**config.mk**
```make
export PLATFORM = ihp-sg13g2
export DESIGN_NAME = video_timing_ctrl
export DESIGN_NICKNAME = d
export VERILOG_FILES = /design/src/rtl/video_pkg.sv /design/src/rtl/video_sync_counter.sv /design/src/rtl/video_timing_ctrl.sv
export SDC_FILE = /design/constraint.sdc
export NUM_CORES = 1
export LEC_CHECK = 0
export ABC_AREA = 1
export BUFFER_PORTS_ARGS = -buffer_cell sg13g2_buf_2
export CORE_MARGIN = 17
export CORE_UTILIZATION = 45
export DETAILED_ROUTE_END_ITERATION = 12
export MAX_ROUTING_LAYER = Metal4
export PLACE_DENSITY = 0.74
export SETUP_SLACK_MARGIN = 0.5
export SLEW_MARGIN = 10
export SYNTH_ARGS = -nofsm -noshare
export SYNTH_HDL_FRONTEND = slang
export SYNTH_SLANG_ARGS = --single-unit
```
**constraint.sdc**
```tcl
create_clock -name clk -period 0.9 [get_ports clk]
set_clock_uncertainty 0.05 [all_clocks]
set_input_delay 0.18 -clock clk [delete_from_list [all_inputs] [get_ports clk]]
set_output_delay 0.18 -clock clk [all_outputs]
set_load 0.03 [all_outputs]
```
**src/rtl/video_pkg.sv**
```systemverilog
// rtl/video_pkg.sv - shared pixel/state types, 640x480@60 default timing and control codes
// for video_timing_ctrl.
package video_pkg;

  typedef struct packed {
    logic [7:0] r;
    logic [7:0] g;
    logic [7:0] b;
  } pixel_t;

  typedef enum logic [1:0] {
    ST_IDLE  = 2'd0,
    ST_RUN   = 2'd1,
    ST_DRAIN = 2'd2
  } state_t;

  localparam int VGA_H_ACTIVE = 640;
  localparam int VGA_H_FP     = 16;
  localparam int VGA_H_SYNC   = 96;
  localparam int VGA_H_BP     = 48;
  localparam int VGA_V_ACTIVE = 480;
  localparam int VGA_V_FP     = 10;
  localparam int VGA_V_SYNC   = 2;
  localparam int VGA_V_BP     = 33;

  // Control-period code for the green and red TMDS lanes; only blue carries sync.
  localparam logic [1:0] CTL_NULL = 2'b00;

  // Colour-bar order white, yellow, cyan, green, magenta, red, blue, black falls out
  // of the index bits: red drops on idx[1], green on idx[2], blue on idx[0].
  function automatic pixel_t bar_colour(input logic [2:0] idx);
    pixel_t p;
    p.r = {8{~idx[1]}};
    p.g = {8{~idx[2]}};
    p.b = {8{~idx[0]}};
    return p;
  endfunction

endpackage

```
**src/rtl/video_sync_counter.sv**
```systemverilog
// rtl/video_sync_counter.sv - one timing axis: wrapping position counter with
// active-region and sync-window decode.
module video_sync_counter
  import video_pkg::*;
#(
  parameter int   ACTIVE   = VGA_H_ACTIVE,
  parameter int   FP       = VGA_H_FP,
  parameter int   SYNC     = VGA_H_SYNC,
  parameter int   BP       = VGA_H_BP,
  parameter logic SYNC_POL = 1'b0,
  parameter int   CNT_W    = $clog2(ACTIVE + FP + SYNC + BP)
) (
  input  logic             clk,
  input  logic             rstn_i,
  input  logic             clr,
  input  logic             step,
  output logic [CNT_W-1:0] cnt,
  output logic             last,
  output logic             active,
  output logic             sync
);

  localparam int TOTAL      = ACTIVE + FP + SYNC + BP;
  localparam int SYNC_START = ACTIVE + FP;
  localparam int SYNC_END   = ACTIVE + FP + SYNC;

  logic in_sync;

  assign last    = (cnt == CNT_W'(TOTAL - 1));
  assign active  = (32'(cnt) < ACTIVE);
  assign in_sync = (32'(cnt) >= SYNC_START) && (32'(cnt) < SYNC_END);
  assign sync    = in_sync ? SYNC_POL : ~SYNC_POL;

  always_ff @(posedge clk or negedge rstn_i) begin
    if (!rstn_i) begin
      cnt <= '0;
    end else if (clr) begin
      cnt <= '0;
    end else if (step) begin
      cnt <= last ? '0 : cnt + CNT_W'(1);
    end
  end

endmodule

```
**src/rtl/video_timing_ctrl.sv**
```systemverilog
// rtl/video_timing_ctrl.sv - raster timing and pixel pacing for a three-lane TMDS encoder.
// Optional colour-bar generator compiled in with VIDEO_TIMING_TEST_PATTERN_EN.
module video_timing_ctrl
  import video_pkg::*;
#(
  parameter int   H_ACTIVE = VGA_H_ACTIVE,
  parameter int   H_FP     = VGA_H_FP,
  parameter int   H_SYNC   = VGA_H_SYNC,
  parameter int   H_BP     = VGA_H_BP,
  parameter int   V_ACTIVE = VGA_V_ACTIVE,
  parameter int   V_FP     = VGA_V_FP,
  parameter int   V_SYNC   = VGA_V_SYNC,
  parameter int   V_BP     = VGA_V_BP,
  parameter logic SYNC_POL = 1'b0
) (
  input  logic        clk,
  input  logic        rstn_i,
  input  logic        enable_i,
  input  logic [23:0] pix_data_i,
  input  logic        pix_valid_i,
  output logic        pix_ready_o,
  output logic        vde_o,
  output logic [7:0]  vd_r_o,
  output logic [7:0]  vd_g_o,
  output logic [7:0]  vd_b_o,
  output logic [1:0]  cd_b_o,
  output logic [1:0]  cd_g_o,
  output logic [1:0]  cd_r_o,
  output logic        frame_start_o,
  output logic        busy_o,
  output logic        underflow_o,
  input  logic        clr_underflow_i,
  input  logic        pattern_sel_i
);

  localparam int H_TOTAL = H_ACTIVE + H_FP + H_SYNC + H_BP;
  localparam int V_TOTAL = V_ACTIVE + V_FP + V_SYNC + V_BP;
  localparam int HW      = $clog2(H_TOTAL);
  localparam int VW      = $clog2(V_TOTAL);

  state_t state, state_nxt;

  logic [HW-1:0] h_cnt;
  logic [VW-1:0] v_cnt;
  logic          h_last, v_last, h_act, v_act;
  logic          hsync, vsync;
  logic          running, active, frame_last;
  logic          pat_mode, miss;
  pixel_t        pix_in, pat_pix, pix_nxt;

  assign running    = (state != ST_IDLE);
  assign active     = h_act && v_act;
  assign frame_last = h_last && v_last;

  video_sync_counter #(
    .ACTIVE   (H_ACTIVE),
    .FP       (H_FP),
    .SYNC     (H_SYNC),
    .BP       (H_BP),
    .SYNC_POL (SYNC_POL),
    .CNT_W    (HW)
  ) u_h_cnt (
    .clk    (clk),
    .rstn_i (rstn_i),
    .clr    (!running),
    .step   (running),
    .cnt    (h_cnt),
    .last   (h_last),
    .active (h_act),
    .sync   (hsync)
  );

  video_sync_counter #(
    .ACTIVE   (V_ACTIVE),
    .FP       (V_FP),
    .SYNC     (V_SYNC),
    .BP       (V_BP),
    .SYNC_POL (SYNC_POL),
    .CNT_W    (VW)
  ) u_v_cnt (
    .clk    (clk),
    .rstn_i (rstn_i),
    .clr    (!running),
    .step   (running && h_last),
    .cnt    (v_cnt),
    .last   (v_last),
    .active (v_act),
    .sync   (vsync)
  );

  always_ff @(posedge clk or negedge rstn_i) begin
    if (!rstn_i) begin
      state <= ST_IDLE;
    end else begin
      state <= state_nxt;
    end
  end

  // Dropping enable on the very last pixel finishes the frame in that cycle, so RUN
  // may skip DRAIN rather than scan one more complete frame.
  always_comb begin
    state_nxt = state;
    unique case (state)
      ST_IDLE:  if (enable_i) state_nxt = ST_RUN;
      ST_RUN:   if (!enable_i) state_nxt = frame_last ? ST_IDLE : ST_DRAIN;
      ST_DRAIN: begin
        if (enable_i) begin
          state_nxt = ST_RUN;
        end else if (frame_last) begin
          state_nxt = ST_IDLE;
        end
      end
      default:  state_nxt = ST_IDLE;
    endcase
  end

`ifdef VIDEO_TIMING_TEST_PATTERN_EN
  logic [2:0] bar_idx;

  assign pat_mode = pattern_sel_i;
  assign bar_idx  = 3'((32'(h_cnt) * 8) / H_ACTIVE);
  assign pat_pix  = bar_colour(bar_idx);
`else
  logic unused_pattern_sel;

  assign pat_mode           = 1'b0;
  assign pat_pix            = '0;
  assign unused_pattern_sel = pattern_sel_i;
`endif

  assign pix_in      = pix_data_i;
  assign pix_ready_o = running && active && !pat_mode;
  assign miss        = pix_ready_o && !pix_valid_i;
  assign busy_o      = running;
  assign cd_g_o      = CTL_NULL;
  assign cd_r_o      = CTL_NULL;

  // A missing source pixel still occupies its slot on the wire, blanked to black.
  always_comb begin
    pix_nxt = '0;
    if (running && active) begin
      if (pat_mode) begin
        pix_nxt = pat_pix;
      end else if (pix_valid_i) begin
        pix_nxt = pix_in;
      end
    end
  end

  always_ff @(posedge clk or negedge rstn_i) begin
    if (!rstn_i) begin
      vde_o         <= 1'b0;
      vd_r_o        <= '0;
      vd_g_o        <= '0;
      vd_b_o        <= '0;
      cd_b_o        <= {~SYNC_POL, ~SYNC_POL};
      frame_start_o <= 1'b0;
      underflow_o   <= 1'b0;
    end else begin
      vde_o                      <= running && active;
      {vd_r_o, vd_g_o, vd_b_o}   <= pix_nxt;
      cd_b_o                     <= running ? {vsync, hsync} : {~SYNC_POL, ~SYNC_POL};
      frame_start_o              <= running && (h_cnt == '0) && (v_cnt == '0);
      if (miss) begin
        underflow_o <= 1'b1;
      end else if (clr_underflow_i) begin
        underflow_o <= 1'b0;
      end
    end
  end

endmodule
```
Word level (Yosys, flattened, before mapping)
Index checks and enable logic that the tools add are counted.
{"block": "op_classes", "reduce_logical": 16, "magnitude_cmp": 6, "addsub": 2, "eq_ne": 8, "mux": 18}
{"op": "two-way mux 10 bit", "n": 5}
{"op": "two-way mux 24 bit", "n": 2}
{"op": "adder 10 x 1 -> 10 bit, second input constant", "n": 2}
{"op": "equality test 10 bit, second input constant", "n": 2}
{"op": "logical NOT 10 bit", "n": 2}
{"op": "< comparator 10 bit, second input constant", "n": 2}
{"op": "< comparator 10 x 9 -> 1 bit, second input constant", "n": 2}
{"op": "two-way mux 2 bit", "n": 6}
{"op": ">= comparator 10 bit, second input constant", "n": 1}
{"op": ">= comparator 10 x 9 -> 1 bit, second input constant", "n": 1}
{"op": "logical AND 1 bit", "n": 9}
{"op": "case mux 2 bit (3 select lines)", "n": 1}
{"op": "two-way mux 1 bit", "n": 4}
{"op": "!= test 2 bit, second input constant", "n": 2}
{"op": "nonzero test 2 bit", "n": 2}
{"op": "!= test 3 bit, second input constant", "n": 1}
{"op": "AND reduction 3 bit", "n": 1}
{"op": "equality test 2 x 1 -> 1 bit, second input constant", "n": 1}
{"op": "equality test 2 bit, second input constant", "n": 1}
{"op": "logical NOT 2 bit", "n": 1}
{"op": "!= test 2 x 1 -> 1 bit, second input constant", "n": 1}
{"op": "logical NOT 1 bit", "n": 1}
{"block": "totals", "input_bits": 30, "register_bits": 51}

Longest topological paths before layout
Gate-level depths: netlist of run 1.
{"block": "depth", "depth_word": 5, "ltp_mapped": 10, "ltp_nobuf": 10}

Modules after synthesis
Synthesis of run 1 repeated with hierarchy kept, for this count alone.
{"block": "unflattened", "cells_unflattened": 243, "hier_area_um2": 4236.6}
{"module": "video_timing_ctrl", "cells_per_inst": 99, "area_each_um2": 2184.5, "instances": 1}
{"module": "video_sync_counter at u_v_cnt", "cells_per_inst": 77, "area_each_um2": 1057.8, "instances": 1}
{"module": "video_sync_counter at u_h_cnt", "cells_per_inst": 67, "area_each_um2": 994.3, "instances": 1}

Least setup slack after synthesis of run 1
OpenSTA, ideal clock, no wires.
{"block": "synth_path", "kind": "register to register", "from": "reg u_h_cnt.cnt[8]", "to": "reg vd_b_o[3]", "path_slack_ps": -144, "n_path_buf": 1, "path_stages_with_launch": 9, "setup_ps": 120, "t_arrival_ps": 874, "cell_sequence": "dfrbpq_1 nand2_1 inv_1 nor4_1 nand2_1 inv_2 nand2_2 buf_8 nor2b_1"}
{"item": "from (decl)", "line_no": "video_sync_counter.sv:17", "rtl": "output logic [CNT_W-1:0] cnt,"}
{"item": "from (signal assigned)", "line_no": "video_sync_counter.sv:40", "rtl": "cnt <= last ? '0 : cnt + CNT_W'(1);"}
{"item": "to (signal assigned)", "line_no": "video_timing_ctrl.sv:161", "rtl": "{vd_r_o, vd_g_o, vd_b_o} <= pix_nxt;"}
{"item": "to (decl)", "line_no": "video_timing_ctrl.sv:25", "rtl": "output logic [7:0] vd_b_o,"}

Worst setup path after layout of run 1
{"block": "layout_path", "from": "reg u_h_cnt.cnt[9]", "to": "reg underflow_o"}
{"block": "layout_between", "elab_chain_len": 5}
{"item": "< comparator 10 bit (*)", "line_no": "video_sync_counter.sv:30", "rtl": "assign active = (32'(cnt) < ACTIVE);"}
{"item": "logical AND 1 bit (*)", "line_no": "video_timing_ctrl.sv:52", "rtl": "assign active = h_act && v_act;"}
{"item": "logical AND 1 bit (*)", "line_no": "video_timing_ctrl.sv:132", "rtl": "assign pix_ready_o = running && active && !pat_mode;"}
{"item": "logical AND 1 bit (*)", "line_no": "video_timing_ctrl.sv:133", "rtl": "assign miss = pix_ready_o && !pix_valid_i;"}
{"item": "two-way mux 1 bit / nonzero test 2 bit (equally long branches)"}
{"item": "to (signal assigned)", "line_no": "video_timing_ctrl.sv:158", "rtl": "underflow_o <= 1'b0;"}
{"item": "to (signal assigned)", "line_no": "video_timing_ctrl.sv:165", "rtl": "underflow_o <= 1'b1;"}
{"item": "to (signal assigned)", "line_no": "video_timing_ctrl.sv:167", "rtl": "underflow_o <= 1'b0;"}
{"item": "to (decl)", "line_no": "video_timing_ctrl.sv:31", "rtl": "output logic underflow_o,"}
Every way passes the cells marked *; elsewhere a longest branch is shown, timed or not.
A chain may end at the register's enable or synchronous reset.

==> results by group, run 1 <==
Status
  • Status: finished, violations left
  • Violated checks: setup timing

Critical path
  • Crit start category: flip-flop
  • CP max FO: 3
  • Kind of critical path: flip-flop to flip-flop
  • Worst EP arrival: 1.32 ns
  • Nature of the critical path endpoint: flip-flop
  • WP data required: 0.96 ns

Detailed routing
  • Via Count: between 2k and 2.5k
  • Wire length on Metal2: 6686 um
  • DR WL Metal3: 3593 um
  • DRC Markers: 0
  • Drt pass-1 iters: 4
  • DRT iter0 DRCs: 190
  • Total Wirelength: 11,470 um
  • Routed Antenna Nets: 0
  • WL/cell: 28.11 um
  • Post-DR vias/cell: 5.765
  • Metal4 routed WL: 1189 um

Logic synthesis
  • Post-synthesis sequential area ratio: 0.6325
  • Synth warn: 1
  • Post-Synthesis Cells: 222
  • Yosys reg bits: 51
  • Post-Syn Area: ~3900 um^2
  • Yosys cell types: 22
  • Post-Syn Area per Cell: around 18 um^2
  • Main synth FF type: dfrbpq_1

Placement
  • Placed Cells: 352
  • GPL Wtd Cong: between 0.6 and 0.7
  • DP Wirelength: between 6000 and 7000 um
  • IO buf count: 59

Clock network
  • Worst skew pair latency: 0.24 ns
  • Total CTS buffers: 9
  • Clock transition at path regs: 0.06 ns
  • TritonCTS clock tree: built
  • CTS H-Tree Depth: 3
  • Clk sinks: 51
  • CTS Root Cell: buf_4
  • Max Buffers Root-to-Sink: 2

Cells and area
  • Commonest non-fill, non-tap cell in the layout: buf_1
  • Final std cells w/o fill: 408
  • Ant diodes: 0
  • Area Growth Syn to Fin: 70.10%
  • Layout Utilization: 0.7953
  • Most frequent cells in the layout: buf_1, buf_2, buf_8, dfrbpq_2, inv_1
  • Layout cell share with drive strength beyond 1: 0.5392
  • Final #Nets: 433

Floorplanning
  • Die X: between 100 and 150 um
  • Well Taps: 0
  • Initial Utilization: 0.4676
  • Num ports: between 60 and 70
  • Core Region: 8448 um^2
  • Number of cell rows: 24
  • Die Area: 16,300 um^2
  • Die height: ~130 um

Pwr
  • Pleak: 190.3 nW
  • Power Dens Cells: 811.8 nW/um^2
  • VDD IR max: 0.005644 V

Min path
  • HP Class: primary input to flip-flop

Timing
  • Endpoints failing setup: 48
  • Max-fanout violation count: 0
  • Slew HR: 0.9232
  • Fin crit share: 1.400
  • Fin. max-slew vios: 0
  • Slew at the pin closest to its max-slew limit: roughly 0.19 ns
  • Max Fclk: 0.7938 GHz
  • Hold Fails Final Rpt: 0
  • Post-route setup slack: -0.3597 ns
  • RSZ-0062 raised after global routing: yes
  • TNS Setup: -13.68 ns
  • Min Tclk post-route: 1.260 ns

Global routing
  • Vias in the first global route: 2,102
  • Largest net degree at the start of global routing: 9
  • Gr ovfl total: 0
  • First-pass GRT wire length: about 15,000 um
  • Initial antenna violation count: 0
  • Gr usage total: 0.1157

Job
  • Max-cap viol count: 0
[worst paths after layout]
| kind | from | end | slack, ns | cells after the start |
|---|---|---|---|---|
| max reg2reg | u_h_cnt.cnt[9]$_DFF_PN0_ | underflow_o$_DFFE_PN0P_ | -0.36 | 11 |
| min in group asynchronous | rstn_i | frame_start_o$_DFF_PN0_ | 0.18 | 2 |
| max in group asynchronous | rstn_i | vd_r_o[2]$_DFF_PN0_ | 0.48 | 3 |
| min reg2reg | u_v_cnt.cnt[2]$_DFFE_PN0P_ | u_v_cnt.cnt[2]$_DFFE_PN0P_ | 0.25 | 2 |
| min | pix_data_i[20] | vd_r_o[4]$_DFF_PN0_ | 0.04 | 2 |
| max | u_h_cnt.cnt[9]$_DFF_PN0_ | underflow_o$_DFFE_PN0P_ | -0.36 | 11 |
[sequential cells by signal, summed over array words and instances, names as in the netlist]
name           cells
u_h_cnt.cnt       10
state              2
underflow_o        1
frame_start_o      1
vd_g_o             8
vde_o              1
u_v_cnt.cnt       10
cd_b_o             2
vd_r_o             8
vd_b_o             8
[final cells by class]
| type | instances | area (um^2) |
|---|---|---|
| Sequential cell | 51 | 2569 |
| Timing Repair Buffer | 175 | 2319 |
| Fill cell | 281 | 1729 |
| Multi-Input combinational cell | 134 | 1419 |
| Inverter | 28 | 210.5 |
| Clock buffer | 11 | 145.2 |
| Tie cell | 4 | 29.03 |
| Clock inverter | 5 | 27.22 |
[power by group]
group	total (mW)	switching (mW)	internal [mW]
clock network	0.944	0.533	0.411
registers	3.40	0.0882	3.31
logic	1.11	0.498	0.610
[kinds of logic after synthesis]
family / synth area share
XOR/XNOR: 0.003675
flip-flops: 0.6325
AND/OR/NAND/NOR: 0.2471
AO/OA/AOI/OAI: 0.04823
buffers and inverters: 0.06661
other: 0.001837
[layer usage]
layer	track usage	vias to the layer above	part of all wire
Metal1	-	1113	-
Metal2	0.2509	1095	0.58
Metal3	0.09991	144	0.31
Metal4	0.001174	0	0.10
Metal5	-	-	0
[per-stage QoR]
step	hold slack, ns	setup slack, ns	cell area [um^2]	power [mW]
2_1_floorplan	0.1964	-0.07746	4164	3.795
3_3_place_gp	0.2369	-0.1217	5191	4.077
3_5_place_dp	0.2328	-0.1867	5191	4.099
4_1_cts	0.03539	-0.2883	6276	5.258
5_1_grt	0.01762	-0.4468	6719	5.637
6_report	0.04119	-0.3597	6719	5.454
[worst max-delay path, cell delays in order (launching register included)]
cell      delay [ns]
dfrbpq_2        0.20
buf_2           0.08
nand2_2         0.04
inv_2           0.04
nor4_2          0.16
nand2_2         0.11
buf_1           0.08
buf_1           0.06
buf_2           0.07
buf_2           0.07
buf_1           0.07
o21ai_1         0.09
[cell usage after synthesis, types with 2 or more instances]
library cell  instances  area [um^2]
nand3_1              11        99.79
o21ai_1               6        54.43
nand2_2               4        43.55
buf_1                 5        36.29
nor2_2                3        32.66
nor4_1                4        43.55
nand2_1              24        174.2
nor2b_1              28        254.0
buf_8                 3        70.76
nor3_1               11        99.79
nand4_1               3        32.66
dfrbpq_1             51         2498
a21oi_1              15        136.1
nor2_1               18        130.6
inv_1                26        141.5
nand2b_1              3        27.22
inv_2                 2        14.52
[what timing repair did]
item                       CTS  global route
gates resized for setup    112            47
setup endpoints to repair  123            82
setup buffers               18            22
pin swaps                   10            12
hold buffers                 0             0
Note: power is estimated with default switching activity, not from simulation.
==> run 2: changes to the inputs <==
==> constraint.sdc (replaced) <==
create_clock -name clk -period 0.9 [get_ports clk]
set_clock_uncertainty 0.05 [all_clocks]
set_input_delay 0.09 -clock clk [delete_from_list [all_inputs] [get_ports clk]]
set_output_delay 0.09 -clock clk [all_outputs]
set_load 0.03 [all_outputs]
==> run 2 against run 1 <==
The flow finishes with violations (hold timing, setup timing). First-iteration DRC count grew 24%. Non-clock buffer count shrank 5. Final cell count shrank 1.2%. Maximum frequency shrank 4.8%. Highest routed layer unchanged.
==> results by group, run 2 (synthesis results as in run 1) <==
Detailed routing
  • Via Count: approximately 2.4k
  • DRT iter0 DRCs: 236
  • Routed Antenna Nets: 0
  • Post-DR vias/cell: 5.950
  • Total Wirelength: 12,690 um
  • WL/cell: 31.49 um
  • DRC Markers: 0
  • Drt pass-1 iters: 4

Floorplanning
  • Die X: 127.7 um
  • Core Region: 8448 um^2
  • Die Area: 16,300 um^2
  • Number of cell rows: 24
  • Die height: roughly 130 um
  • Initial Utilization: 0.4676
  • Num ports: 65
  • Well Taps: 0

Critical path
  • Worst reg2reg setup slack: -0.42 ns
  • Kind of critical path: flip-flop to flip-flop
  • WP data required: 0.97 ns
  • Nature of the critical path endpoint: flip-flop
  • CP max FO: 3
  • Worst EP arrival: ~1.4 ns
  • Crit start category: flip-flop

Cells and area
  • Ant diodes: 0
  • Layout cell share with drive strength beyond 1: 0.5335
  • Layout Utilization: 0.8106
  • Final std cells w/o fill: 403
  • Final #Nets: roughly 430
  • Multi-input logic area: roughly 1500 um^2
  • Area Growth Syn to Fin: 73.36%
  • Most frequent cells in the layout: buf_1, buf_8, buf_2, dfrbpq_2, dfrbpq_1
  • Commonest non-fill, non-tap cell in the layout: buf_1
  • Fillers: 275
  • Top Registers: u_h_cnt.cnt (10), u_v_cnt.cnt (10)
  • FF/Latch Area: 2549 um^2

Pwr
  • VDD IR max: slightly above 0.009 V
  • Power Dens Cells: approximately 820 nW/um^2
  • Power Total: 5.596 mW
  • Pleak: around 190 nW

Clock network
  • Total CTS buffers: 9
  • CTS H-Tree Depth: 3
  • TritonCTS clock tree: built
  • Clock transition at path regs: 0.06 ns
  • CTS Root Cell: buf_4
  • Worst skew pair latency: 0.25 ns
  • Max Buffers Root-to-Sink: 2
  • Clk sinks: 51

Placement
  • GPL Wtd Cong: between 0.6 and 0.7
  • Placed Cells: 350
  • IO buf count: about 60
  • DP Wirelength: 6038 um

Timing
  • Min Tclk post-route: 1.323 ns
  • Fin. max-slew vios: 0
  • Slew at the pin closest to its max-slew limit: about 0.19 ns
  • Slew HR: 0.9244
  • Max Fclk: 0.7556 GHz
  • Endpoints failing setup: 50
  • RSZ-0062 raised after global routing: yes
  • Fin crit share: 1.471
  • Hold Fails Final Rpt: 27
  • Hold WS: -0.06746 ns
  • Max-fanout violation count: 0
  • Post-route setup slack: -0.4235 ns

Job
  • Max-cap viol count: 0

Global routing
  • First-pass GRT wire length: 16,080 um
  • Initial antenna violation count: 0
  • Gr ovfl total: 0
  • Vias in the first global route: 2,260
  • Gr usage total: 0.1280
  • Largest net degree at the start of global routing: 9

Min path
  • HP Class: primary input to flip-flop

Status
  • Status: finished, violations left
  • Violated checks: hold timing, setup timing
==> run 2: what timing repair did <==
item,4_1_cts,5_1_grt
pin swaps,25,26
resized for setup,143,51
cloned,0,0
endpoints found under the hold margin,27,27
setup buffers,26,11
setup endpoints to repair,102,82
==> run 2: critical path, cell delays in order (launching register included) <==
cell      delay (ns)
dfrbpq_2        0.22
nand2_2         0.06
inv_4           0.03
nor4_2          0.20
nand2_2         0.12
buf_1           0.09
buf_1           0.08
buf_1           0.08
buf_1           0.07
buf_1           0.07
o21ai_1         0.12
==> run 2: layout make-up <==
cell class                      count  share of cell area
Clock buffer                       11             0.02120
Timing Repair Buffer              170              0.3519
Inverter                           28             0.03074
Sequential cell                    51              0.3723
Tie cell                            4            0.004240
Multi-Input combinational cell    134              0.2157
Clock inverter                      5            0.003975
==> run 2: metal layers <==
layer,GRT usage,up-vias,routed length [um]
Metal3,0.1108,158,4017
Metal5,-,-,0
Metal2,0.2746,1131,7263
Metal1,-,1109,-
Metal4,0.003815,0,1411
==> run 2: power breakdown <==
group          internal [mW]  switching (mW)
clock                  0.412           0.575
sequential              3.30          0.0852
combinational          0.667           0.558
total                   4.38            1.22
==> run 2: worst paths after layout <==
check	start	to	cells after the start
setup / recovery	u_h_cnt.cnt[8]$_DFF_PN0_	underflow_o$_DFFE_PN0P_	10
hold / removal	pix_data_i[3]	vd_b_o[3]$_DFF_PN0_	2
setup reg to reg	u_h_cnt.cnt[8]$_DFF_PN0_	underflow_o$_DFFE_PN0P_	10
hold reg to reg	u_v_cnt.cnt[7]$_DFFE_PN0P_	u_v_cnt.cnt[7]$_DFFE_PN0P_	2
max in group asynchronous	rstn_i	vd_g_o[6]$_DFF_PN0_	3
min in group asynchronous	rstn_i	u_v_cnt.cnt[6]$_DFFE_PN0P_	1
==> run 2: metrics by stage <==
stage               hold slack [ns]  cell area [um^2]  setup WS (ns)  setup TNS (ns)
detailed placement           0.1922              5187        -0.1638          -4.108
global route               -0.09368              6848        -0.4600          -13.86
CTS                        -0.05736              6512        -0.1750          -5.087
global placement             0.1892              5187       -0.09101          -2.606
floorplan                    0.1194              4097       -0.07750          -2.236
finish                     -0.06746              6848        -0.4235          -11.74
==> run 3: changes to the inputs <==
--- a/config.mk
+++ b/config.mk
@@ -11,7 +11,7 @@
 export CORE_UTILIZATION = 45
 export DETAILED_ROUTE_END_ITERATION = 12
 export MAX_ROUTING_LAYER = Metal4
-export PLACE_DENSITY = 0.74
+export PLACE_DENSITY_LB_ADDON = 0.2
 export SETUP_SLACK_MARGIN = 0.5
 export SLEW_MARGIN = 10
 export SYNTH_ARGS = -nofsm -noshare
==> run 3 against run 2 <==
The run still ends with hold timing, setup timing unresolved. Total power fell by 4.3%. Utilization fell by 3.7 points. Global-route usage fell by 2.1 points. Critical endpoint is now u_v_cnt.cnt[2]$_DFFE_PN0P_. Sequential power barely moved. Clock-buffer cell count fell by 1. Sequential share of layout area rose by 1.9 points. Critical path depth did not move. Maximum frequency rose by 18%. Setup slack improved by 0.20 ns. Non-clock buffer count fell by 11.
==> results by group, run 3 (synthesis results as in run 1) <==
Cells and area
  • Layout cell share with drive strength beyond 1: 0.5294
  • Final #Nets: between 400 and 500
  • Top Registers: u_h_cnt.cnt (10), u_v_cnt.cnt (10)
  • Ant diodes: 0
  • Area Growth Syn to Fin: 65.50%
  • Most frequent cells in the layout: buf_1, buf_8, buf_2, dfrbpq_2, nor2b_1
  • Commonest non-fill, non-tap cell in the layout: buf_1
  • Layout Utilization: 0.7738
  • Final std cells w/o fill: 391

Clock network
  • Max Buffers Root-to-Sink: 2
  • CTS H-Tree Depth: 3
  • CTS Root Cell: buf_4
  • Clock transition at path regs: approximately 0.060 ns
  • Worst skew pair latency: 0.23 ns
  • Total CTS buffers: 9
  • TritonCTS clock tree: built
  • Clk sinks: 51

Detailed routing
  • Routed Antenna Nets: 0
  • DRT iter0 DRCs: 141
  • Via Count: 2,161
  • Uppermost layer routed: Metal4
  • DR WL Metal3: 3290 um
  • WL/cell: roughly 25 um
  • Post-DR vias/cell: between 5 and 6
  • Metal4 routed WL: 705 um
  • Total Wirelength: 9694 um
  • Drt pass-1 iters: 4
  • DRC Markers: 0
  • Wire length on Metal2: 5698 um

Floorplanning
  • Initial Utilization: 0.4676
  • Die height: 127.7 um
  • Core Region: 8448 um^2
  • Well Taps: 0
  • Number of cell rows: 24
  • Die Area: ~16,000 um^2
  • Die X: 127.7 um
  • Num ports: 65

Placement
  • GPL Wtd Cong: 0.6429
  • DP Wirelength: 6053 um
  • Placed Cells: 348
  • IO buf count: 59

Global routing
  • First-pass GRT wire length: ~14,000 um
  • Largest net degree at the start of global routing: 9
  • Gr ovfl total: 0
  • Vias in the first global route: 2,156
  • Gr usage total: 0.1072
  • Initial antenna violation count: 0

Critical path
  • Worst path top cell family by delay: simple AND/OR/NAND/NOR gates
  • Kind of critical path: flip-flop to flip-flop
  • Nature of the critical path endpoint: flip-flop
  • Slowest CP cell: dfrbpq_2
  • CP max FO: 5
  • Largest stage delay, worst path: between 0.2 and 0.25 ns
  • CP cell instances: nand2_2 > inv_2 > buf_1 > nor2b_2 > nand2_2 > nand2_2 > buf_2 > inv_4 > a21oi_1 > nor2_1
  • Crit start category: flip-flop
  • Crit-path most repeated cell: nand2_2
  • Buffers and inverters on the worst path: 4
  • Worst reg2reg setup slack: -0.22 ns
  • WP data required: 0.97 ns
  • Worst EP arrival: about 1.2 ns

Timing
  • Endpoints failing setup: 45
  • Min Tclk post-route: 1.122 ns
  • Fin. max-slew vios: 0
  • Post-route setup slack: -0.2217 ns
  • Max Fclk: 0.8915 GHz
  • Hold Fails Final Rpt: 26
  • Hold WS: -0.04485 ns
  • Max-fanout violation count: 0
  • Fin crit share: 1.246
  • Slew HR: 0.9068
  • Slew at the pin closest to its max-slew limit: 0.2337 ns
  • RSZ-0062 raised after global routing: yes

Status
  • Status: finished, violations left
  • Violated checks: hold timing, setup timing

Pwr
  • VDD IR max: 0.005182 V
  • Power Dens Cells: 819.4 nW/um^2
  • Pleak: 193.4 nW

Job
  • Max-cap viol count: 0

Min path
  • HP Class: primary input to flip-flop
run 3: changes by cell type in the layout (fill, tap and decap cells not counted), sizes merged:
cell,delta
buf,-12
run 3: layout make-up:
type,count,area (um^2)
multi-input cells,134,1430
flip-flops and latches,51,2555
repair buffers,159,2157
inverters,28,201.4
fillers,318,1911
tie cells,4,29.03
clock inverters,5,27.22
clock buffers,10,137.9
run 3: layer usage:
metal / up-vias / global-route usage
Metal1: 1078 / -
Metal2: 991 / 0.2227
Metal3: 92 / 0.1008
Metal4: 0 / 0
Metal5: - / -
run 3: power by group:
part	total, mW	internal, mW	switching (mW)
logic	1.06	0.567	0.489
clock network	0.908	0.398	0.510
registers	3.39	3.31	0.0785
total	5.36	4.28	1.08
run 3: stage by stage:
| step | setup TNS (ns) | instance area (um^2) | setup slack, ns | power, mW |
|---|---|---|---|---|
| after global routing | -10.43 | 6537 | -0.2957 | 5.550 |
| after CTS | -5.174 | 6160 | -0.1752 | 5.228 |
| after detailed placement | -4.661 | 5091 | -0.1670 | 4.078 |
| after global placement | -3.877 | 5091 | -0.1138 | 4.063 |
| final | -7.669 | 6537 | -0.2217 | 5.357 |
| after floorplan | -2.236 | 4097 | -0.07750 | 3.770 |
run 3: what timing repair did:
item                                   in CTS  in global routing
setup endpoints to repair                 114                 82
setup buffers                              16                 12
endpoints found under the hold margin      27                 27
pin swaps                                  22                 12
gates resized for setup                   121                 63
run 3: worst reg2reg max path, stage by stage, from the launching register on:
cell and delay, ns:
dfrbpq_2 0.22, nand2_2 0.06, inv_2 0.04, buf_1 0.09, nor2b_2 0.13, nand2_2 0.07, nand2_2 0.10, buf_2 0.11
inv_4 0.04, a21oi_1 0.06, nor2_1 0.04
run 3: worst paths after layout:
path,startpoint,endpoint,cells past startpoint
worst max-delay path,u_h_cnt.cnt[9]$_DFF_PN0_,u_v_cnt.cnt[2]$_DFFE_PN0P_,10
worst min-delay path,pix_data_i[18],vd_r_o[2]$_DFF_PN0_,2
worst max register to register,u_h_cnt.cnt[9]$_DFF_PN0_,u_v_cnt.cnt[2]$_DFFE_PN0P_,10
worst min register to register,u_v_cnt.cnt[5]$_DFFE_PN0P_,u_v_cnt.cnt[5]$_DFFE_PN0P_,2
max in group asynchronous,rstn_i,state[0]$_DFFE_PN0P_,3
min in group asynchronous,rstn_i,vd_b_o[2]$_DFF_PN0_,1
